This run uses the IHP SG13G2 PDK with a modified .lib file. The gates' delay, capacitance and power values were changed, so the results differ from those of the original IHP SG13G2. The other PDK files (.lef, .gds, wire RC) are unchanged.

$ cat config.mk
export PLATFORM = ihp-sg13g2
export DESIGN_NAME = mdu_rvs
export DESIGN_NICKNAME = d
export VERILOG_FILES = /design/src/rtl/rv32i_types.sv /design/src/rtl/rvs_age_sel.sv /design/src/rtl/mdu_rvs.sv
export SDC_FILE = /design/constraint.sdc
export NUM_CORES = 1
export LEC_CHECK = 0
export BUFFER_PORTS_ARGS = -buffer_cell sg13g2_buf_2
export CAP_MARGIN = 0
export CORE_UTILIZATION = 45
export CTS_BUF_LIST = sg13g2_buf_8
export CTS_CLUSTER_DIAMETER = 200
export CTS_CLUSTER_SIZE = 4
export DETAILED_ROUTE_END_ITERATION = 16
export HOLD_SLACK_MARGIN = 0.1
export LIB_FILES = /design/modified/sg13g2_stdcell_typ_1p20V_25C.lib
export RECOVER_POWER = 25
export SLEW_MARGIN = 20
export SYNTH_ARGS = -nofsm -noshare
export SYNTH_HDL_FRONTEND = slang
export SYNTH_SLANG_ARGS = --single-unit
export TNS_END_PERCENT = 5
$ cat constraint.sdc
create_clock -name clk -period 3 [get_ports clk]
set_clock_uncertainty 0.2 [all_clocks]
set_input_delay 0.15 -clock clk [delete_from_list [all_inputs] [get_ports clk]]
set_output_delay 0.15 -clock clk [all_outputs]
set_load 0.05 [all_outputs]
$ cat src/rtl/rv32i_types.sv
// Shared types for the RV32 back-end reservation stations: MDU opcodes and the
// station entry layout, plus the CDB snoop used for both dispatch bypass and wakeup.
package rv32i_types;

    typedef enum logic [2:0] {
        MDU_MUL    = 3'd0,
        MDU_MULH   = 3'd1,
        MDU_MULHSU = 3'd2,
        MDU_MULHU  = 3'd3,
        MDU_DIV    = 3'd4,
        MDU_DIVU   = 3'd5,
        MDU_REM    = 3'd6,
        MDU_REMU   = 3'd7
    } mdu_op_t;

    // Tags are stored at a fixed maximum width so the struct can live in the
    // package; stations zero-extend their TAG_W tags into it.
    localparam int RVS_TAG_W_MAX = 8;

    typedef struct packed {
        logic                     rdy;
        logic [31:0]              val;
        logic [RVS_TAG_W_MAX-1:0] ptag;
    } rvs_src_t;

    typedef struct packed {
        logic                     valid;
        mdu_op_t                  opc;
        logic [RVS_TAG_W_MAX-1:0] tag;
        rvs_src_t                 src1;
        rvs_src_t                 src2;
    } rvs_entry_t;

    function automatic rvs_src_t src_snoop(input rvs_src_t                 s,
                                           input logic                     cvld,
                                           input logic [RVS_TAG_W_MAX-1:0] ctag,
                                           input logic [31:0]              cdata);
        rvs_src_t r;
        r = s;
        if (!s.rdy && cvld && (s.ptag == ctag)) begin
            r.rdy = 1'b1;
            r.val = cdata;
        end
        return r;
    endfunction

endpackage

$ cat src/rtl/rvs_age_sel.sv
// Oldest-ready picker for reservation stations: older_i[j][i]=1 means entry j
// is older than entry i; grants the one ready entry with no older ready entry.
module rvs_age_sel #(
    parameter int DEPTH = 4
) (
    input  logic [DEPTH-1:0]            rdy_i,
    input  logic [DEPTH-1:0][DEPTH-1:0] older_i,
    output logic [DEPTH-1:0]            gnt_o
);

    always_comb begin
        gnt_o = '0;
        for (int i = 0; i < DEPTH; i++) begin
            gnt_o[i] = rdy_i[i];
            for (int j = 0; j < DEPTH; j++) begin
                if ((j != i) && rdy_i[j] && older_i[j][i]) begin
                    gnt_o[i] = 1'b0;
                end
            end
        end
    end

endmodule

$ cat src/rtl/mdu_rvs.sv
// Reservation station in front of the MDU: holds dispatched mul/div ops until
// both operands arrive over the CDB, then issues the oldest ready one.
module mdu_rvs
    import rv32i_types::*;
#(
    parameter int DEPTH = 4,
    parameter int TAG_W = 4
) (
    input  logic                     clk,
    input  logic                     rst,
    input  logic                     flush,
    input  logic                     dis_req,
    output logic                     dis_rdy,
    input  logic [2:0]               dis_opc,
    input  logic [TAG_W-1:0]         dis_tag,
    input  logic                     dis_src1_rdy,
    input  logic [31:0]              dis_src1_val,
    input  logic [TAG_W-1:0]         dis_src1_tag,
    input  logic                     dis_src2_rdy,
    input  logic [31:0]              dis_src2_val,
    input  logic [TAG_W-1:0]         dis_src2_tag,
    input  logic                     cdb_vld,
    input  logic [TAG_W-1:0]         cdb_tag,
    input  logic [31:0]              cdb_wdata,
    output logic                     iss_req,
    input  logic                     iss_rdy,
    output logic [2:0]               iss_opc,
    output logic [31:0]              iss_src1,
    output logic [31:0]              iss_src2,
    output logic [TAG_W-1:0]         iss_tag,
    output logic [$clog2(DEPTH)+1-1:0] count
);

    localparam int CNT_W = $clog2(DEPTH) + 1;

    rvs_entry_t                ent_q [DEPTH];
    rvs_entry_t                ent_d [DEPTH];
    rvs_entry_t                new_ent;
    rvs_src_t                  dsrc1, dsrc2;
    logic [DEPTH-1:0][DEPTH-1:0] older_q, older_d;
    logic [CNT_W-1:0]          count_q, count_d;
    logic [DEPTH-1:0]          rdy_vec, gnt, alloc_oh;
    logic [RVS_TAG_W_MAX-1:0]  cdb_tag_x;
    logic                      do_dis, do_iss;
    logic                      hold_q, sel_older;
    logic [DEPTH-1:0]          gnt_hold_q;

    assign cdb_tag_x = RVS_TAG_W_MAX'(cdb_tag);
    assign dis_rdy   = (count_q != CNT_W'(DEPTH));
    assign do_dis    = dis_req & dis_rdy;
    assign count     = count_q;

    always_comb begin
        for (int i = 0; i < DEPTH; i++) begin
            rdy_vec[i] = ent_q[i].valid & ent_q[i].src1.rdy & ent_q[i].src2.rdy;
        end
    end

    rvs_age_sel #(.DEPTH(DEPTH)) u_age_sel (
        .rdy_i   (rdy_vec),
        .older_i (older_q),
        .gnt_o   (gnt)
    );

    // Ops being reset or flushed away must never be handed to the MDU.
    assign iss_req = (|rdy_vec) & ~rst & ~flush;
    assign do_iss  = iss_req & iss_rdy;

    always_comb begin
        iss_opc  = '0;
        iss_src1 = '0;
        iss_src2 = '0;
        iss_tag  = '0;
        for (int i = 0; i < DEPTH; i++) begin
            iss_opc  = iss_opc  | ({3{gnt[i]}}     & ent_q[i].opc);
            iss_src1 = iss_src1 | ({32{gnt[i]}}    & ent_q[i].src1.val);
            iss_src2 = iss_src2 | ({32{gnt[i]}}    & ent_q[i].src2.val);
            iss_tag  = iss_tag  | ({TAG_W{gnt[i]}} & ent_q[i].tag[TAG_W-1:0]);
        end
    end

    always_comb begin
        alloc_oh = '0;
        for (int i = DEPTH - 1; i >= 0; i--) begin
            if (!ent_q[i].valid) begin
                alloc_oh    = '0;
                alloc_oh[i] = 1'b1;
            end
        end
    end

    always_comb begin
        dsrc1.rdy  = dis_src1_rdy;
        dsrc1.val  = dis_src1_val;
        dsrc1.ptag = RVS_TAG_W_MAX'(dis_src1_tag);
        dsrc2.rdy  = dis_src2_rdy;
        dsrc2.val  = dis_src2_val;
        dsrc2.ptag = RVS_TAG_W_MAX'(dis_src2_tag);
        new_ent       = '0;
        new_ent.valid = 1'b1;
        new_ent.opc   = mdu_op_t'(dis_opc);
        new_ent.tag   = RVS_TAG_W_MAX'(dis_tag);
        new_ent.src1  = src_snoop(dsrc1, cdb_vld, cdb_tag_x, cdb_wdata);
        new_ent.src2  = src_snoop(dsrc2, cdb_vld, cdb_tag_x, cdb_wdata);
    end

    always_comb begin
        for (int i = 0; i < DEPTH; i++) begin
            ent_d[i] = ent_q[i];
            if (ent_q[i].valid) begin
                ent_d[i].src1 = src_snoop(ent_q[i].src1, cdb_vld, cdb_tag_x, cdb_wdata);
                ent_d[i].src2 = src_snoop(ent_q[i].src2, cdb_vld, cdb_tag_x, cdb_wdata);
            end
            if (do_iss && gnt[i]) begin
                ent_d[i].valid = 1'b0;
            end
            if (do_dis && alloc_oh[i]) begin
                ent_d[i] = new_ent;
            end
        end
    end

    // A new entry is younger than every slot; stale rows of free slots are
    // harmless because the select only looks at ready (valid) entries.
    always_comb begin
        older_d = older_q;
        for (int k = 0; k < DEPTH; k++) begin
            if (do_dis && alloc_oh[k]) begin
                for (int j = 0; j < DEPTH; j++) begin
                    older_d[k][j] = 1'b0;
                    older_d[j][k] = (j != k);
                end
            end
        end
    end

    always_comb begin
        count_d = count_q;
        if (do_dis && !do_iss) begin
            count_d = count_q + CNT_W'(1);
        end else if (!do_dis && do_iss) begin
            count_d = count_q - CNT_W'(1);
        end
    end

    always_ff @(posedge clk) begin
        if (rst || flush) begin
            for (int i = 0; i < DEPTH; i++) begin
                ent_q[i] <= '0;
            end
            count_q <= '0;
        end else begin
            for (int i = 0; i < DEPTH; i++) begin
                ent_q[i] <= ent_d[i];
            end
            count_q <= count_d;
        end
        if (rst) begin
            older_q    <= '0;
            hold_q     <= 1'b0;
            gnt_hold_q <= '0;
        end else begin
            older_q    <= older_d;
            hold_q     <= iss_req & ~iss_rdy;
            gnt_hold_q <= gnt;
        end
    end

    always_comb begin
        sel_older = 1'b0;
        for (int i = 0; i < DEPTH; i++) begin
            if (gnt[i] && |(older_q[i] & gnt_hold_q)) begin
                sel_older = 1'b1;
            end
        end
    end

    always_ff @(posedge clk) begin
        if (!rst) begin
            assert (count_q <= CNT_W'(DEPTH));
            assert (!(do_dis && (alloc_oh == '0)));
            if (hold_q && !flush) begin
                assert (iss_req && ((gnt == gnt_hold_q) || sel_older));
            end
            for (int i = 0; i < DEPTH; i++) begin
                for (int j = i + 1; j < DEPTH; j++) begin
                    if (ent_q[i].valid && ent_q[j].valid) begin
                        assert (ent_q[i].tag != ent_q[j].tag);
                    end
                end
            end
        end
    end

endmodule
$ cat ihp-sg13g2_excerpts/config.mk
# Excerpt of ihp-sg13g2/config.mk
# The design's config.mk overrides what is set with ?=.
export DONT_USE_CELLS += \
sg13g2_lgcp_1 \
sg13g2_sighold \
sg13g2_slgcp_1 \
sg13g2_dfrbp_2
export CORE_MARGIN ?= 17.5
export PLACE_DENSITY ?= 0.65
export MIN_ROUTING_LAYER    ?= Metal2
export MAX_ROUTING_LAYER    ?= Metal5
$ cat ihp-sg13g2_excerpts/tech.lef
# Excerpt of ihp-sg13g2/lef/sg13g2_tech.lef
LAYER Metal2
  TYPE ROUTING ;
  DIRECTION VERTICAL ;
  PITCH 0.48 ;
  WIDTH 0.20 ;
END Metal2
LAYER Metal3
  TYPE ROUTING ;
  DIRECTION HORIZONTAL ;
  PITCH 0.42 ;
  WIDTH 0.20 ;
END Metal3
LAYER Metal4
  TYPE ROUTING ;
  DIRECTION VERTICAL ;
  PITCH 0.48 ;
  WIDTH 0.20 ;
END Metal4
LAYER Metal5
  TYPE ROUTING ;
  DIRECTION HORIZONTAL ;
  PITCH 0.42 ;
  WIDTH 0.20 ;
END Metal5
# Excerpt of ihp-sg13g2/lef/sg13g2_stdcell.lef
SITE CoreSite
  CLASS CORE ;
  SIZE 0.48 BY 3.78 ;
END CoreSite
$ cat ihp-sg13g2_excerpts/setRC.tcl
# Excerpt of ihp-sg13g2/setRC.tcl
# Resistance in kohm and capacitance in pF, per um of wire. Final timing uses extracted values instead.
set_layer_rc -layer Metal2 -resistance 2.53519E-03 -capacitance 1.69121E-04
set_layer_rc -layer Metal3 -resistance 1.54329E-03 -capacitance 1.82832E-04
set_layer_rc -layer Metal4 -resistance 6.31424E-04 -capacitance 1.66454E-04
set_layer_rc -layer Metal5 -resistance 6.84051E-04 -capacitance 8.57431E-05
set_wire_rc -signal -resistance 2.07259E-03 -capacitance 1.73072E-04
set_wire_rc -clock -resistance 2.48603E-03 -capacitance 1.44812E-04
$ cat ihp-sg13g2_excerpts/modified/cells.lib
/* modified .lib: these are not the original PDK's values */
/* Excerpt of the modified library that the flow read. It holds, for a selection of cell families,
   the type with the most instances after synthesis of run 1. It also covers part of the worst setup
   path after layout of run 1. Some of that path's arcs have their delay table, with only the index
   points near the path's slews and loads. Of an arc's conditions, only those that set its delay on
   the path are kept. The other tables are samples, cut to their first index points. Other cells,
   attributes and tables are omitted. */
/* /design/modified/sg13g2_stdcell_typ_1p20V_25C.lib (modified) */
library (sg13g2_stdcell_typ_1p20V_25C) {
  delay_model : table_lookup;
  capacitive_load_unit (1,pf);
  leakage_power_unit : "1pW";
  time_unit : "1ns";
  voltage_unit : "1V";
  input_threshold_pct_fall : 50;
  input_threshold_pct_rise : 50;
  nom_voltage : 1.2;
  output_threshold_pct_fall : 50;
  output_threshold_pct_rise : 50;
  slew_lower_threshold_pct_fall : 20;
  slew_lower_threshold_pct_rise : 20;
  slew_upper_threshold_pct_fall : 80;
  slew_upper_threshold_pct_rise : 80;
  power_lut_template (POWER_7x7ds1) {
    variable_1 : input_transition_time;
    variable_2 : total_output_net_capacitance;
  }
  lu_table_template (TIMING_DELAY_7x7ds1) {
    variable_1 : input_net_transition;
    variable_2 : total_output_net_capacitance;
  }
  power_lut_template (passive_POWER_7x1ds1) {
    variable_1 : input_transition_time;
  }
  cell (sg13g2_a21oi_1) {
    area : 9.072;
    cell_leakage_power : 72.1205;
    pin (Y) {
      direction : "output";
      function : "!((A1*A2)+B1)";
      timing () {
        related_pin : "A2";
        timing_sense : negative_unate;
        timing_type : combinational;
        cell_rise (TIMING_DELAY_7x7ds1) {
          index_1 ("0.0186, 0.0966");
          index_2 ("0.001, 0.0234, 0.039");
          values ( \
            "0.0478026, 0.162212, 0.240814", \
            "0.0723183, 0.191084, 0.269809" \
          );
        }
      }
      timing () {
        related_pin : "B1";
        timing_sense : negative_unate;
        timing_type : combinational;
        when : "(A1 * !A2)";
        cell_rise (TIMING_DELAY_7x7ds1) {
          index_1 ("0.174, 0.3294");
          index_2 ("0.039, 0.0648, 0.108");
          values ( \
            "0.294492, 0.424745, 0.642554", \
            "0.35417, 0.487905, 0.705913" \
          );
        }
      }
      internal_power () {
        related_pin : "B1";
        rise_power (POWER_7x7ds1) {
          index_1 ("0.0186, 0.0966, 0.174");
          index_2 ("0.001, 0.0234, 0.039");
          values ( \
            "0.00196225, 0.00235377, 0.00231765", \
            "0.00191024, 0.00213601, 0.00217803", \
            "0.00204499, 0.00206903, 0.00212109" \
          );
        }
      }
    }
    pin (A1) {
      direction : "input";
      capacitance : 0.00379754;
      rise_capacitance : 0.00376226;
      fall_capacitance : 0.00383282;
    }
    pin (A2) {
      direction : "input";
      capacitance : 0.00384236;
      rise_capacitance : 0.00390073;
      fall_capacitance : 0.00378398;
    }
    pin (B1) {
      direction : "input";
      capacitance : 0.00362665;
      rise_capacitance : 0.00371549;
      fall_capacitance : 0.00353782;
    }
  }
  cell (sg13g2_and3_1) {
    area : 12.7008;
    cell_leakage_power : 121.729;
    pin (X) {
      direction : "output";
      function : "(A*B*C)";
      timing () {
        related_pin : "A";
        timing_sense : positive_unate;
        timing_type : combinational;
        cell_rise (TIMING_DELAY_7x7ds1) {
          index_1 ("0.0186, 0.0966");
          index_2 ("0.001, 0.0234");
          values ( \
            "0.0737183, 0.135717", \
            "0.099794, 0.162211" \
          );
        }
      }
    }
    pin (A) {
      direction : "input";
      capacitance : 0.00251036;
      rise_capacitance : 0.00250331;
      fall_capacitance : 0.0025174;
    }
    pin (B) {
      direction : "input";
      capacitance : 0.00248927;
      rise_capacitance : 0.00253096;
      fall_capacitance : 0.00244757;
    }
    pin (C) {
      direction : "input";
      capacitance : 0.00249726;
      rise_capacitance : 0.00255084;
      fall_capacitance : 0.00244367;
    }
  }
  cell (sg13g2_buf_1) {
    area : 7.2576;
    cell_leakage_power : 55.1585;
    pin (X) {
      direction : "output";
      function : "A";
      timing () {
        related_pin : "A";
        timing_sense : positive_unate;
        timing_type : combinational;
        cell_rise (TIMING_DELAY_7x7ds1) {
          index_1 ("0.0186, 0.0966, 0.174, 0.3294, 0.6408, 1.263");
          index_2 ("0.001, 0.0234, 0.039, 0.0648");
          values ( \
            "0.0352876, 0.0818736, 0.112813, 0.163881", \
            "0.0589118, 0.105952, 0.136941, 0.18793", \
            "0.0736895, 0.121253, 0.152184, 0.203258", \
            "0.0943647, 0.14392, 0.174792, 0.225636", \
            "0.12216, 0.176796, 0.207403, 0.258182", \
            "0.15958, 0.223772, 0.254324, 0.304698" \
          );
        }
      }
    }
    pin (A) {
      direction : "input";
      capacitance : 0.00205968;
      rise_capacitance : 0.00208638;
      fall_capacitance : 0.00203299;
    }
  }
  cell (sg13g2_dfrbpq_1) {
    area : 48.9888;
    cell_leakage_power : 459.464;
    pin (Q) {
      direction : "output";
      function : "IQ";
      timing () {
        related_pin : "CLK";
        timing_sense : non_unate;
        timing_type : rising_edge;
        cell_fall (TIMING_DELAY_7x7ds1) {
          index_1 ("0.0186, 0.0966");
          index_2 ("0.0234, 0.039");
          values ( \
            "0.161021, 0.187673", \
            "0.190077, 0.216834" \
          );
        }
      }
    }
    pin (CLK) {
      direction : "input";
      capacitance : 0.00301895;
      rise_capacitance : 0.00323659;
      fall_capacitance : 0.00276504;
      internal_power () {
        rise_power (passive_POWER_7x1ds1) {
          index_1 ("0.0186, 0.0966");
          values ( \
            "0.00784323, 0.00756895" \
          );
        }
      }
    }
    pin (D) {
      direction : "input";
      capacitance : 0.00154739;
      rise_capacitance : 0.00153639;
      fall_capacitance : 0.00155839;
    }
    pin (RESET_B) {
      direction : "input";
      capacitance : 0.00554446;
      rise_capacitance : 0.00555528;
      fall_capacitance : 0.00553543;
    }
    ff (IQ,IQN) {
      clear : "RESET_B'";
      clocked_on : "CLK";
      next_state : "D";
    }
  }
  cell (sg13g2_dlygate4sd3_1) {
    area : 16.3296;
    pin (X) {
      direction : "output";
      function : "A";
      timing () {
        related_pin : "A";
        timing_sense : positive_unate;
        timing_type : combinational;
        cell_rise (TIMING_DELAY_7x7ds1) {
          index_1 ("0.0186, 0.0966, 0.174");
          index_2 ("0.001, 0.0234");
          values ( \
            "0.244986, 0.300298", \
            "0.273825, 0.329164", \
            "0.295129, 0.350408" \
          );
        }
        cell_fall (TIMING_DELAY_7x7ds1) {
          index_1 ("0.0186, 0.0966");
          index_2 ("0.001, 0.0234, 0.039");
          values ( \
            "0.25484, 0.310307, 0.338333", \
            "0.285473, 0.340923, 0.368582" \
          );
        }
      }
    }
    pin (A) {
      direction : "input";
      capacitance : 0.00136659;
      rise_capacitance : 0.00134968;
      fall_capacitance : 0.00138352;
    }
  }
  cell (sg13g2_inv_1) {
    area : 5.4432;
    cell_leakage_power : 53.5527;
    pin (Y) {
      direction : "output";
      function : "!(A)";
      timing () {
        related_pin : "A";
        timing_sense : negative_unate;
        timing_type : combinational;
        cell_rise (TIMING_DELAY_7x7ds1) {
          index_1 ("0.0186, 0.0966");
          index_2 ("0.001, 0.0234");
          values ( \
            "0.0131614, 0.054334", \
            "0.0254934, 0.0815226" \
          );
        }
      }
    }
    pin (A) {
      direction : "input";
      capacitance : 0.00398576;
      rise_capacitance : 0.00405769;
      fall_capacitance : 0.00391384;
    }
  }
  cell (sg13g2_mux2_1) {
    area : 18.144;
    cell_leakage_power : 135.486;
    pin (X) {
      direction : "output";
      function : "(!S*A0)+(S*A1)";
      timing () {
        related_pin : "A0";
        timing_sense : positive_unate;
        timing_type : combinational;
        cell_rise (TIMING_DELAY_7x7ds1) {
          index_1 ("0.0186, 0.0966");
          index_2 ("0.001, 0.0234");
          values ( \
            "0.0567666, 0.107509", \
            "0.0822841, 0.133266" \
          );
        }
      }
    }
    pin (A0) {
      direction : "input";
      capacitance : 0.00291958;
      rise_capacitance : 0.00296416;
      fall_capacitance : 0.00287498;
    }
    pin (A1) {
      direction : "input";
      capacitance : 0.00302884;
      rise_capacitance : 0.00307325;
      fall_capacitance : 0.00298444;
    }
    pin (S) {
      direction : "input";
      capacitance : 0.00530283;
      rise_capacitance : 0.00535142;
      fall_capacitance : 0.00525423;
    }
  }
  cell (sg13g2_nand2_1) {
    area : 7.2576;
    cell_leakage_power : 45.4975;
    pin (Y) {
      direction : "output";
      function : "!(A*B)";
      timing () {
        related_pin : "A";
        timing_sense : negative_unate;
        timing_type : combinational;
        cell_rise (TIMING_DELAY_7x7ds1) {
          index_1 ("0.0186, 0.0966, 0.174");
          index_2 ("0.001, 0.0234");
          values ( \
            "0.0181744, 0.0694882", \
            "0.0349645, 0.10361", \
            "0.0433434, 0.130646" \
          );
        }
      }
      internal_power () {
        related_pin : "B";
        rise_power (POWER_7x7ds1) {
          index_1 ("0.0186, 0.0966, 0.174");
          index_2 ("0.001, 0.0234, 0.039");
          values ( \
            "0.00136189, 0.00146489, 0.00144766", \
            "0.00125538, 0.00136985, 0.00137348", \
            "0.0013366, 0.0013268, 0.00135271" \
          );
        }
      }
    }
    pin (A) {
      direction : "input";
      capacitance : 0.00277049;
      rise_capacitance : 0.00281053;
      fall_capacitance : 0.00273045;
    }
    pin (B) {
      direction : "input";
      capacitance : 0.002859;
      rise_capacitance : 0.00297219;
      fall_capacitance : 0.00274579;
    }
  }
  cell (sg13g2_nor2_1) {
    area : 7.2576;
    pin (Y) {
      direction : "output";
      function : "!(A+B)";
      timing () {
        related_pin : "A";
        timing_sense : negative_unate;
        timing_type : combinational;
        cell_rise (TIMING_DELAY_7x7ds1) {
          index_1 ("0.0186, 0.0966, 0.174");
          index_2 ("0.001, 0.0234, 0.039");
          values ( \
            "0.0339778, 0.140063, 0.212784", \
            "0.0531446, 0.165272, 0.238238", \
            "0.0635591, 0.187269, 0.261165" \
          );
        }
      }
    }
    pin (A) {
      direction : "input";
      capacitance : 0.00328393;
      rise_capacitance : 0.00325315;
      fall_capacitance : 0.00331471;
    }
    pin (B) {
      direction : "input";
      capacitance : 0.00315258;
      rise_capacitance : 0.00323219;
      fall_capacitance : 0.00307297;
    }
  }
  cell (sg13g2_nor3_1) {
    area : 9.072;
    cell_leakage_power : 55.1488;
    pin (Y) {
      direction : "output";
      function : "!(A+B+C)";
    }
    pin (A) {
      direction : "input";
      capacitance : 0.00325186;
      rise_capacitance : 0.00320774;
      fall_capacitance : 0.00329597;
    }
    pin (B) {
      direction : "input";
      capacitance : 0.00326404;
      rise_capacitance : 0.00325366;
      fall_capacitance : 0.00327443;
    }
    pin (C) {
      direction : "input";
      capacitance : 0.00313066;
      rise_capacitance : 0.00321427;
      fall_capacitance : 0.00304705;
    }
  }
  cell (sg13g2_o21ai_1) {
    area : 9.072;
    cell_leakage_power : 84.8488;
    pin (Y) {
      direction : "output";
      function : "!((A1+A2)*B1)";
      timing () {
        related_pin : "A1";
        timing_sense : negative_unate;
        timing_type : combinational;
        cell_rise (TIMING_DELAY_7x7ds1) {
          index_1 ("0.0186, 0.0966");
          index_2 ("0.001, 0.0234, 0.039");
          values ( \
            "0.0681783, 0.2281, 0.337604", \
            "0.0972553, 0.261153, 0.370945" \
          );
        }
      }
    }
    pin (A1) {
      direction : "input";
      capacitance : 0.00354013;
      rise_capacitance : 0.00363739;
      fall_capacitance : 0.00344287;
    }
    pin (A2) {
      direction : "input";
      capacitance : 0.00350763;
      rise_capacitance : 0.00370392;
      fall_capacitance : 0.00331134;
    }
    pin (B1) {
      direction : "input";
      capacitance : 0.00337011;
      rise_capacitance : 0.0034646;
      fall_capacitance : 0.00327562;
    }
  }
  cell (sg13g2_or2_1) {
    area : 9.072;
    cell_leakage_power : 109.15;
    pin (X) {
      direction : "output";
      function : "(A+B)";
      timing () {
        related_pin : "A";
        timing_sense : positive_unate;
        timing_type : combinational;
        cell_rise (TIMING_DELAY_7x7ds1) {
          index_1 ("0.0186, 0.0966, 0.174");
          index_2 ("0.001, 0.0234, 0.039");
          values ( \
            "0.047348, 0.102766, 0.13925", \
            "0.0785655, 0.134424, 0.170952", \
            "0.0986975, 0.155286, 0.19178" \
          );
        }
      }
    }
    pin (A) {
      direction : "input";
      capacitance : 0.00224656;
      rise_capacitance : 0.00223796;
      fall_capacitance : 0.00225515;
    }
    pin (B) {
      direction : "input";
      capacitance : 0.00209038;
      rise_capacitance : 0.00213755;
      fall_capacitance : 0.0020432;
    }
  }
  cell (sg13g2_tiehi) {
    area : 7.2576;
    cell_leakage_power : 36.5816;
    pin (L_HI) {
      direction : "output";
      function : "1";
    }
  }
  cell (sg13g2_xor2_1) {
    area : 14.5152;
    cell_leakage_power : 138.613;
    pin (X) {
      direction : "output";
      function : "(A^B)";
      timing () {
        related_pin : "A";
        timing_sense : non_unate;
        timing_type : combinational;
        cell_rise (TIMING_DELAY_7x7ds1) {
          index_1 ("0.0186, 0.0966, 0.174");
          index_2 ("0.001, 0.0234, 0.039");
          values ( \
            "0.0446319, 0.144907, 0.213585", \
            "0.0663781, 0.170063, 0.238965", \
            "0.079686, 0.191239, 0.260717" \
          );
        }
      }
    }
    pin (A) {
      direction : "input";
      capacitance : 0.00528565;
      rise_capacitance : 0.00534856;
      fall_capacitance : 0.00522273;
    }
    pin (B) {
      direction : "input";
      capacitance : 0.00472476;
      rise_capacitance : 0.00479943;
      fall_capacitance : 0.00465009;
    }
  }
}
Results with the modified .lib:
---- Word-level counts from Yosys, hierarchy flattened ----
Memories as Yosys holds them, arrays and structs flattened.
Index checks and enable logic that the tools add are counted.
word-level totals
  register bits after elaboration ......... 15
  RAM bits ................................ 376
  input bits .............................. 123
  output and inout bits ................... 76
  memories ................................ 1
operators by class
  $add $sub $neg .......................... 2
  eq/ne operators ......................... 11
  muxes and demuxes ....................... 58
  bitwise gates (word level) .............. 46
  reductions and logical operators ........ 66
memories
  memory  words  width  read ports  clocked after memory_dff  write ports  RTL line       text
  ent_q   4      94     4           0                         4            mdu_rvs.sv:36  rvs_entry_t ent_q [DEPTH];
operators with widths
  kind                 number
  $mux 94              8
  $mux 33              10
  $mux 82              4
  $and 32x32->32       8
  $or 32x32->32        6
  $eq 8x4->1           8
  $logic_and 1x1->1    42
  $mux 1               27
  $mux 4               6
  $and 4x4->4          4
  $reduce_bool 2->1    7
  $and 1x1->1          12
  $and 3x3->3          4
  $logic_not 1->1      12
  $or 4x4->4           3
  $or 3x3->3           3
  $eq 4x4->1           2
  $mux 3               2
  $reduce_or 2->1      3
  $mux 5               1
  $or 1x1->1           4
  $reduce_or 4->1      1
  $add 3x1->3 const B  1
  $ne 3x3->1 const B   1
  other kinds (3)      4

---- Longest topological paths before layout ----
Gate-level depths: netlist of run 1.
An unclocked memory read counts as a cell.
  depth after elaboration ................. 11
  gate-level depth with buffers ........... 11
  depth with buffers taken out ............ 5

---- Hierarchy ----
Synthesis of run 1 repeated with hierarchy kept, for this count alone.
second synthesis, totals
  cells, all modules ...................... 2144
  area, all modules ....................... 34797.5 sq um
by module, submodules not included
  module       instances  cells each  area each (sq um)  seq. area each (sq um)
  mdu_rvs      1          2132        34674.3            16803.2
  rvs_age_sel  1          12          123.2              0.0

---- Worst setup path before layout of run 1 ----
OpenSTA, ideal clock, no wires.
  kind .................................... register to output
  from .................................... mem ent_q[0][40] (netlist name)
  to ...................................... out iss_opc[0]
  data arrival time ....................... 0.964 ns
  data required time ...................... 2.650 ns
  slack ................................... 1.686 ns
  cell stages (with the launch flop) ...... 10
  buffers on the path ..................... 4
  cells stage by stage .................... dfrbpq_1 buf_2 and3_1 buf_4 a22oi_1 and3_1 buf_2 buf_2 a22oi_1 nand3_1
RTL lines
  item             RTL line       text
  start, declared  mdu_rvs.sv:36
  end, declared    mdu_rvs.sv:27  output logic [2:0] iss_opc,

---- Cells and area after synthesis of run 1, for the excerpt's cell types ----
instances and area
  cell type         number  area (sq um)
  dfrbpq_1          343     16803.2
  a21oi_1           280     2540.2
  nand2_1           280     2032.1
  o21ai_1           164     1487.8
  buf_1             154     1117.7
  inv_1             130     707.6
  nor3_1            88      798.3
  and3_1            53      673.1
  xor2_1            27      391.9
  nor2_1            25      181.4
  mux2_1            3       54.4
  or2_1             2       18.1
  tiehi             1       7.3
  other types (22)  851     10159.5
  all cells         2401    36972.7

---- Worst setup path after layout of run 1, arc by arc ----
Loads are pin plus wire capacitance. Wire resistance can move a delay away from a plain table lookup.
launch
  kind .................................... register to register
  clock arrival at the launching flip-flop .. 0.2306 ns
arc by arc
  cell type      pins    transitions  input wire delay (ns)  input transition (ns)  fanout  load capacitance (pF)  arc delay (ns)  arrival at the output (ns)
  dfrbpq_1       CLK->Q  rise->fall   0.0000                 0.0186                 6       0.0250                 0.1636          0.3942
  nor2_1         A->Y    fall->rise   0.0002                 0.0634                 4       0.0158                 0.1174          0.5118
  buf_1          A->X    rise->rise   0.0002                 0.1190                 6       0.0312                 0.1257          0.6377
  a21oi_1        A2->Y   rise->fall   0.0003                 0.0946                 6       0.0426                 0.2200          0.8580
  a21oi_1        B1->Y   fall->rise   0.0008                 0.2214                 5       0.0490                 0.3622          1.2210
  buf_1          A->X    rise->rise   0.0028                 0.3735                 5       0.0280                 0.1574          1.3812
  buf_1          A->X    rise->rise   0.0001                 0.0867                 6       0.0316                 0.1190          1.5003
  buf_1          A->X    rise->rise   0.0005                 0.0957                 8       0.0477                 0.1531          1.6539
  a22oi_1        B1->Y   rise->fall   0.0014                 0.1414                 1       0.0023                 0.0702          1.7256
  dlygate4sd3_1  A->X    fall->fall   0.0000                 0.0480                 1       0.0055                 0.2775          2.0031
  a21oi_1        A2->Y   fall->rise   0.0000                 0.0310                 1       0.0048                 0.0711          2.0743
  dlygate4sd3_1  A->X    rise->rise   0.0000                 0.0653                 1       0.0048                 0.2716          2.3460
end of the path
  data arrival time ....................... 2.3461 ns
  data required time ...................... 2.9382 ns
  slack ................................... 0.5921 ns

Results with the modified .lib:
==> results.json, run 1 <==
{
  "status": "finished, violations left",
  "violations": "fanout limit",
  "htreeDepth": 4,
  "fin_crit_sh": 0.8026,
  "drv_slew": 0,
  "place_congestion": 0.5147,
  "critPathLaunchType": "register",
  "root_buffer": "buf_8",
  "final.min_clock_period_ns": 2.408,
  "n_antenna_cell": 0,
  "setup_viol": 0,
  "worstSetupPathType": "reg2reg",
  "hold_path.class": "reg2reg",
  "grt_usage": 0.1343,
  "viasPerCell": 6.425,
  "ioPinCount": 199,
  "synth-seq-cells": 343,
  "clockBufferDepth": 3,
  "die_w_um": 321.7,
  "ys_warn_count": 1,
  "grt_pass1_wl_um": 161400,
  "first_iter_violations": 1724,
  "overflow": 0,
  "dr.pass1.iters": 5,
  "antenna_left": 0,
  "cp.arrival_ns": 2.35,
  "cts_sinks": 343,
  "clk_latency_ns": 0.23,
  "dp_hpwl_um": 81500,
  "antenna_found_initial": 0,
  "hold_viol": 0,
  "relSlewSlack": 0.7246,
  "grt_pass1_vias": 21560,
  "initial_utilization": 0.4560,
  "cts_tree": "built",
  "ys_seq_area_frac": 0.4545,
  "via_count": 21664,
  "numCtsBuffers": 103,
  "rows": 75,
  "die_h_um": 321.7,
  "synth_cell_types": 35,
  "fin_total_pwr_mw": 8.604,
  "synthToLayoutAreaGrowth_pct": 31.18,
  "p_per_area_mw_per_mm2": 177.4,
  "vdd_drop_max_mv": 4.245,
  "drive_gt1_frac": 0.09193,
  "final_nets": 3486,
  "rsz0062_at_grt": "no",
  "tightest_slew_ns": 0.6906,
  "dr_wl_metal3_um": 48470,
  "portBuffers": 198,
  "wl_metal4_um": 7937,
  "grt_max_degree": 17,
  "crit_fanout": 8,
  "cts_resized": 0,
  "cp_data_required_time_ns": 2.94,
  "tns_ns": 0,
  "p_leak_nw": 1489,
  "synth_area_sq_mm": 0.03698,
  "crit_path_end_kind": "register",
  "fp.coreArea_sq_mm": 0.08110,
  "drv_fanout": 1,
  "design.die.area_sq_mm": 0.1035,
  "maxCapViolations": 0,
  "path_clk_slew_ns": 0.02,
  "syn_area_per_cell_sq_um": 15.40,
  "wl_um": 108300,
  "synthFlopType": "dfrbpq_1",
  "wl_per_cell_um": 32.11,
  "fmax_ghz": 0.4153,
  "wl_metal2_um": 51630,
  "drcViolationCount": 0,
  "n_tap_cell": 0,
  "postSynthCellCount": 2401
}
-- through the flow --
step	util	setup slack (ns)	hold WS (ns)	instance area, sq um	instances
2_1_floorplan	-	1.686	0.01759	39460	2743
3_3_place_gp	0.4925	1.039	0.02361	39940	2895
3_5_place_dp	0.4925	0.9720	0.02966	39940	2895
4_1_cts	0.5985	0.6299	0.1003	48540	3372
5_1_grt	0.5981	0.5024	0.1058	48510	3372
6_report	0.5981	0.5921	0.09637	48510	3372
-- where the power goes --
| part | switching [mW] | internal [mW] | total (mW) |
|---|---|---|---|
| clock | 1.54 | 1.90 | 3.45 |
| sequential | 0.0216 | 4.46 | 4.48 |
| combinational | 0.468 | 0.207 | 0.675 |
-- timing repair --
action,4_1_cts,5_1_grt
hold buffers,363,0
setup buffers,0,0
hold endpoints to repair,343,0
-- flip-flops by register name, indices dropped and copies added (netlist names) --
name and cells:
count 3, ent_q 328, older_q 12
-- cell type report --
cell class	instances	area (sq um)
Fill cell	4297	32600
Clock buffer	113	2665
Tie cell	343	2489
Clock inverter	1	5.443
Inverter	131	714.9
Multi-Input combinational cell	1568	15850
Timing Repair Buffer	873	9976
Sequential cell	343	16800
-- cells by family after synthesis --
family,Yosys count,share of synthesized area
AOI/OAI and AO/OA,846,0.2452
other,1,0.0001963
buffers and inverters,489,0.1163
and+or+nand+nor,677,0.1659
muxes,3,0.001472
xor gates and xnor gates,42,0.01649
DFF,343,0.4545
-- cell usage after synthesis, types with 3 or more instances --
| cell | count | area (sq um) |
|---|---|---|
| dfrbpq_1 | 343 | 16800 |
| and4_1 | 32 | 464.5 |
| buf_1 | 154 | 1118 |
| mux2_1 | 3 | 54.43 |
| nand3_1 | 108 | 979.8 |
| a21oi_1 | 280 | 2540 |
| inv_1 | 130 | 707.6 |
| nand4_1 | 7 | 76.20 |
| a221oi_1 | 139 | 2018 |
| nand2b_1 | 32 | 290.3 |
| nand3b_1 | 31 | 393.7 |
| o21ai_1 | 164 | 1488 |
| nand2_1 | 280 | 2032 |
| and2_1 | 8 | 72.58 |
| xor2_1 | 27 | 391.9 |
| a21o_1 | 89 | 1130 |
| buf_4 | 57 | 827.4 |
| nor2_1 | 25 | 181.4 |
| nor3_1 | 88 | 798.3 |
| a22oi_1 | 173 | 1877 |
| and3_1 | 53 | 673.1 |
| buf_8 | 21 | 495.3 |
| buf_2 | 126 | 1143 |
| xnor2_1 | 15 | 217.7 |
-- metal layers --
| metal | GRT usage | vias up | share of wire |
|---|---|---|---|
| Metal4 | 0.006382 | 18 | 0.073 |
| Metal1 | - | 10420 | - |
| Metal5 | 0.0003004 | - | 0.0021 |
| Metal2 | 0.3230 | 10097 | 0.48 |
| Metal3 | 0.2173 | 1129 | 0.45 |
-- placed cells by master (no fill, tap or decap), drive strengths merged --
cell type    synthesis  routed
a221oi             139     139
nand4                7       7
xnor2               15      15
tiehi                1     343
nand2b              32      32
a22oi              173     173
nand3b              31      31
xor2                27      27
inv                131     132
dfrbpq             343     343
a21o                89      89
buf                358     623
nor2b                1       1
a21oi              281     281
and4                32      32
nor2                27      27
and2                 8       8
nor4                 3       3
and3                53      53
nor3                90      90
mux2                 3       3
dlygate4sd3          0     363
nand3              108     108
nand2              282     282
or3                  1       1
o21ai              164     164
or2                  2       2
-- path summary, 6_finish.rpt --
| path | from | endpoint | slack, ns | cells after the start |
|---|---|---|---|---|
| worst max-delay path | count[0]$_SDFFE_PP0P_ | ent_q[0][55]$_SDFFE_PP0P_ | 0.59 | 11 |
| worst min-delay path | ent_q[3][72]$_SDFFE_PP0P_ | ent_q[3][72]$_SDFFE_PP0P_ | 0.1 | 3 |
| worst max register to register | count[0]$_SDFFE_PP0P_ | ent_q[0][55]$_SDFFE_PP0P_ | 0.59 | 11 |
| worst min register to register | ent_q[3][72]$_SDFFE_PP0P_ | ent_q[3][72]$_SDFFE_PP0P_ | 0.1 | 3 |
-- worst max-delay path, cell delays in order, from the launching register on --
cell and delay (ns):
dfrbpq_1 0.16, nor2_1 0.12, buf_1 0.13, a21oi_1 0.22, a21oi_1 0.36, buf_1 0.16, buf_1 0.12, buf_1 0.15
a22oi_1 0.07, dlygate4sd3_1 0.28, a21oi_1 0.07, dlygate4sd3_1 0.27
Power figures use the tool's default switching activity.
==> inputs of run 2 (changes only) <==
==> constraint.sdc (replaced) <==
create_clock -name clk -period 2.4 [get_ports clk]
set_clock_uncertainty 0.2 [all_clocks]
set_input_delay 0.12 -clock clk [delete_from_list [all_inputs] [get_ports clk]]
set_output_delay 0.12 -clock clk [all_outputs]
set_load 0.05 [all_outputs]
Results with the modified .lib:
==> results.json, run 2 (synthesis results as in run 1) <==
{
  "regMostFlops": "ent_q",
  "wl_per_cell_um": 31.94,
  "grt_pass1_vias": 22032,
  "placedInstanceArea_sq_mm": 0.04008,
  "hold_viol": 0,
  "largest_reg_flops": 328,
  "fp.coreArea_sq_mm": 0.08110,
  "final_common_cell": "dlygate4sd3_1",
  "clockBufferDepth": 3,
  "postCtsSetupBuffers": 0,
  "cp_data_required_time_ns": 2.34,
  "clk_latency_ns": 0.23,
  "crit_fanout": 8,
  "p_per_area_mw_per_mm2": 218.9,
  "slowest_delay_ns": 0.33,
  "grt_max_degree": 17,
  "grt_usage": 0.1361,
  "p_leak_nw": 1458,
  "crit_chain": "dlygate4sd3_1, dlygate4sd3_1, buf_2, xnor2_1, and3_1, buf_1, a21oi_1, buf_1, a22oi_1, dlygate4sd3_1, a21oi_1, dlygate4sd3_1",
  "path_clk_slew_ns": 0.02,
  "drv_fanout": 1,
  "rsz0062_at_grt": "no",
  "layout_common_cells": "dlygate4sd3_1 (399), dfrbpq_1 (343), tiehi (343), buf_1 (325), nand2_1 (281)",
  "drv_slew": 0,
  "cp.arrival_ns": 2.28,
  "wl_um": 109300,
  "cp_slowest_cell": "a21oi_1",
  "crit_path_frequent_cell": "dlygate4sd3_1",
  "worstSetupPathType": "in2reg",
  "fin_crit_sh": 0.9736,
  "numCtsBuffers": 103,
  "n_antenna_cell": 0,
  "root_buffer": "buf_8",
  "setup_viol": 0,
  "via_count": 21891,
  "overflow": 0,
  "final.min_clock_period_ns": 2.337,
  "vdd_drop_max_mv": 3.561,
  "drcViolationCount": 0,
  "place_congestion": 0.5255,
  "cts_sinks": 343,
  "portBuffers": 198,
  "rows": 75,
  "grt_pass1_wl_um": 163000,
  "die_h_um": 321.7,
  "tns_ns": 0,
  "reg2reg_slack_ns": 0.21,
  "design.die.area_sq_mm": 0.1035,
  "final_nets": 3537,
  "first_iter_violations": 1673,
  "critPathLaunchType": "input port",
  "fmax_ghz": 0.4280,
  "synthToLayoutAreaGrowth_pct": 33.18,
  "crit_path_end_kind": "register",
  "maxCapViolations": 0,
  "initial_utilization": 0.4560,
  "drive_gt1_frac": 0.09407,
  "cts_tree": "built",
  "htreeDepth": 4,
  "tightest_slew_ns": 0.6890,
  "antenna_found_initial": 0,
  "relSlewSlack": 0.7252,
  "dr.pass1.iters": 5,
  "n_tap_cell": 0,
  "status": "finished, violations left",
  "violations": "fanout limit",
  "dp_hpwl_um": 81250,
  "die_w_um": 321.7,
  "viasPerCell": 6.395,
  "antenna_left": 0,
  "ioPinCount": 199,
  "design_area_sq_mm": 0.04925,
  "hold_path.class": "reg2reg",
  "n_fill_cell": 4305
}
-- run 2: cell count changes in the layout (fill, tap and decap cells not counted) --
cell           previous run  this run
a21oi_1                 281       280
a21oi_2                   0         1
buf_1                   319       325
buf_2                   191       199
buf_8                   113       114
dlygate4sd3_1           363       399
nand2_1                 282       281
nand2_2                   0         1
nor2_1                   26        25
nor2_2                    1         2
-- run 2: what timing repair did --
item / in CTS / in global routing
gates resized for setup: 0 / 1
hold endpoints to repair: 343 / 1
endpoints found under the setup margin: 0 / 1
hold buffers: 398 / 1
-- run 2: area by class of cell --
class	count	area, sq um	area share
timing repair buffer	924	10700	0.2173
sequential	343	16800	0.3412
inverter	131	714.9	0.01452
clock buffer	113	2665	0.05412
clock inverter	1	5.443	0.0001105
multi-input combinational	1568	15870	0.3222
tie	343	2489	0.05055
-- run 2: worst max-delay path, delay by kind of cell --
kind	cells	cell delay, ns
and+or+nand+nor	1	0.10
AOI/OAI and AO/OA	3	0.47
xor gates and xnor gates	1	0.08
buffers and inverters	7	1.49
-- run 2: per-layer routing --
metal   part of all wire  wire (um)  track usage
Metal2              0.48      52040       0.3195
Metal5           0.00089         97            0
Metal4             0.068       7444      0.01066
Metal3              0.46      49760       0.2237
-- run 2: power breakdown --
group          switching [mW]  internal [mW]  total [mW]
sequential             0.0263           5.58        5.60
combinational           0.599          0.272       0.871
clock                    1.93           2.38        4.31
total                    2.55           8.23        10.8
-- run 2: metrics by stage --
step | cells | utilization | worst slack [ns] | hold slack (ns) | power (mW)
6_report | 3423 | 0.6072 | 0.06345 | 0.09644 | 10.78
5_1_grt | 3423 | 0.6072 | 0.01991 | 0.1099 | 11.09
4_1_cts | 3422 | 0.6073 | 0.1929 | 0.1002 | 10.70
3_5_place_dp | 2910 | 0.4942 | 0.4852 | 0.02763 | 6.304
3_3_place_gp | 2910 | 0.4942 | 0.5476 | 0.02369 | 6.293
2_1_floorplan | 2743 | - | 1.116 | 0.007137 | 6.063
-- run 2: worst paths after layout --
check,cells past startpoint,start,endpoint
setup / recovery,12,dis_src2_tag[0],ent_q[0][28]$_SDFFE_PP0P_
hold / removal,2,ent_q[3][74]$_SDFFE_PP0P_,ent_q[3][74]$_SDFFE_PP0P_
setup reg to reg,9,count[0]$_SDFFE_PP0P_,ent_q[2][56]$_SDFFE_PP0P_
hold reg to reg,2,ent_q[3][74]$_SDFFE_PP0P_,ent_q[3][74]$_SDFFE_PP0P_
==> inputs of run 3 (changes only) <==
--- a/config.mk
+++ b/config.mk
@@ -7,6 +7,7 @@
 export LEC_CHECK = 0
 export BUFFER_PORTS_ARGS = -buffer_cell sg13g2_buf_2
 export CAP_MARGIN = 0
+export CORE_MARGIN = 20
 export CORE_UTILIZATION = 45
 export CTS_BUF_LIST = sg13g2_buf_8
 export CTS_CLUSTER_DIAMETER = 200
Results with the modified .lib:
==> results.json, run 3 (synthesis results as in run 1) <==
{
  "ioPinCount": 199,
  "layout_common_cells": "dlygate4sd3_1 (406), dfrbpq_1 (343), tiehi (343), buf_1 (326), nand2_1 (282)",
  "synthToLayoutAreaGrowth_pct": 33.52,
  "wl_per_cell_um": 33.13,
  "setup_viol": 0,
  "relSlewSlack": 0.7461,
  "fin_cells": 3437,
  "multi_input_area_sq_mm": 0.01583,
  "grt_usage": 0.1364,
  "status": "finished, violations left",
  "drive_gt1_frac": 0.09398,
  "cts_resized": 0,
  "tns_ns": 0,
  "fmax_ghz": 0.4245,
  "violations": "fanout limit",
  "largest_reg_flops": 328,
  "wl_metal4_um": 8874,
  "grt_max_degree": 17,
  "design.die.area_sq_mm": 0.1067,
  "drv_fanout": 1,
  "clockBufferDepth": 3,
  "dp.cells": 2917,
  "cts_tree": "built",
  "die_w_um": 326.7,
  "grt_pass1_vias": 21936,
  "htreeDepth": 4,
  "fin_crit_sh": 0.9816,
  "maxCapViolations": 0,
  "overflow": 0,
  "hold_path.class": "reg2reg",
  "crit_path_end_kind": "register",
  "postCtsSetupBuffers": 0,
  "dr_wl_metal3_um": 50270,
  "timing.rr.start": "count[0]$_SDFFE_PP0P_",
  "layout.area.seq_sq_mm": 0.01680,
  "n_antenna_cell": 0,
  "cp.arrival_ns": 2.30,
  "initial_utilization": 0.4560,
  "highest_layer": "Metal5",
  "rr_worst_depth": 8,
  "hold_buffers": 405,
  "timing.rr.end": "ent_q[1][62]$_SDFFE_PP0P_",
  "vdd_drop_max_mv": 6.757,
  "antenna_found_initial": 0,
  "final.min_clock_period_ns": 2.356,
  "fin_util": 0.6088,
  "critPathLaunchType": "input port",
  "worstSetupPathType": "in2reg",
  "p_leak_nw": 1466,
  "reg2reg_slack_ns": 0.06,
  "cts_sinks": 343,
  "dr.pass1.iters": 4,
  "n_tap_cell": 0,
  "portBuffers": 198,
  "tightest_slew_ns": 0.6365,
  "p_per_area_mw_per_mm2": 219.1,
  "dp_hpwl_um": 83860,
  "path_clk_slew_ns": 0.02,
  "root_buffer": "buf_8",
  "final_common_cell": "dlygate4sd3_1",
  "crit_fanout": 8,
  "fp.coreArea_sq_mm": 0.08110,
  "clk_latency_ns": 0.24,
  "drcViolationCount": 0,
  "wl_metal2_um": 54510,
  "via_count": 22343,
  "hold_viol": 0,
  "critical_path.endpoint": "ent_q[1][62]$_SDFFE_PP0P_",
  "final_nets": 3551,
  "first_iter_violations": 1818,
  "grt_pass1_wl_um": 168600,
  "antenna_left": 0,
  "dp_slack_ns": 0.4588,
  "n_fill_cell": 4238,
  "startpoint": "dis_req",
  "regMostFlops": "ent_q",
  "drv_slew": 0,
  "place_congestion": 0.5307,
  "die_h_um": 326.7,
  "cp_data_required_time_ns": 2.34,
  "setup_ws_ns": 0.04425,
  "rsz0062_at_grt": "no",
  "rows": 75,
  "wl_um": 113900,
  "viasPerCell": 6.501,
  "numCtsBuffers": 103
}
-- run 3: worst min-delay path by stage --
stage                                    from  cells after the start                         to
finish              ent_q[2][22]$_SDFFE_PP0P_                      2  ent_q[2][22]$_SDFFE_PP0P_
global route                 dis_src1_val[19]                      4  ent_q[1][68]$_SDFFE_PP0P_
CTS                 ent_q[0][23]$_SDFFE_PP0P_                      2  ent_q[0][23]$_SDFFE_PP0P_
detailed placement  ent_q[1][91]$_SDFFE_PP0P_                      2  ent_q[1][91]$_SDFFE_PP0P_
global placement    ent_q[1][84]$_SDFFE_PP0P_                      2  ent_q[1][84]$_SDFFE_PP0P_
floorplan                          dis_tag[0]                      2  ent_q[0][82]$_SDFFE_PP0P_
-- run 3: per-layer routing --
layer,vias up,GRT usage
Metal1,10559,-
Metal4,30,0.009195
Metal5,-,0
Metal2,10521,0.3337
Metal3,1233,0.2157
-- run 3: critical path, cell delays in order --
cell,delay (ns)
dlygate4sd3_1,0.27
buf_2,0.08
inv_1,0.03
a21oi_1,0.23
nand2_1,0.36
o21ai_1,0.56
buf_2,0.17
buf_2,0.10
a221oi_1,0.08
dlygate4sd3_1,0.29
-- run 3: stage by stage --
stage                     hold WS, ns  instance area [sq um]  total power, mW
after global placement        0.02284                  40130            6.296
after global routing           0.1006                  49380            11.12
after CTS                      0.1000                  49410            10.72
final                         0.09703                  49380            10.82
after floorplan              0.007137                  39460            6.063
after detailed placement      0.02704                  40130            6.308
-- run 3: power breakdown --
part	switching, mW	internal [mW]	total, mW
registers	0.0264	5.58	5.60
logic	0.609	0.280	0.889
clock network	1.95	2.38	4.33
total	2.58	8.24	10.8
-- run 3: final cells by class --
class,count,area share
Timing Repair Buffer,938,0.2200
Multi-Input combinational cell,1568,0.3207
Tie cell,343,0.05042
Sequential cell,343,0.3403
Clock buffer,113,0.05398
Inverter,131,0.01448
Clock inverter,1,0.0001102
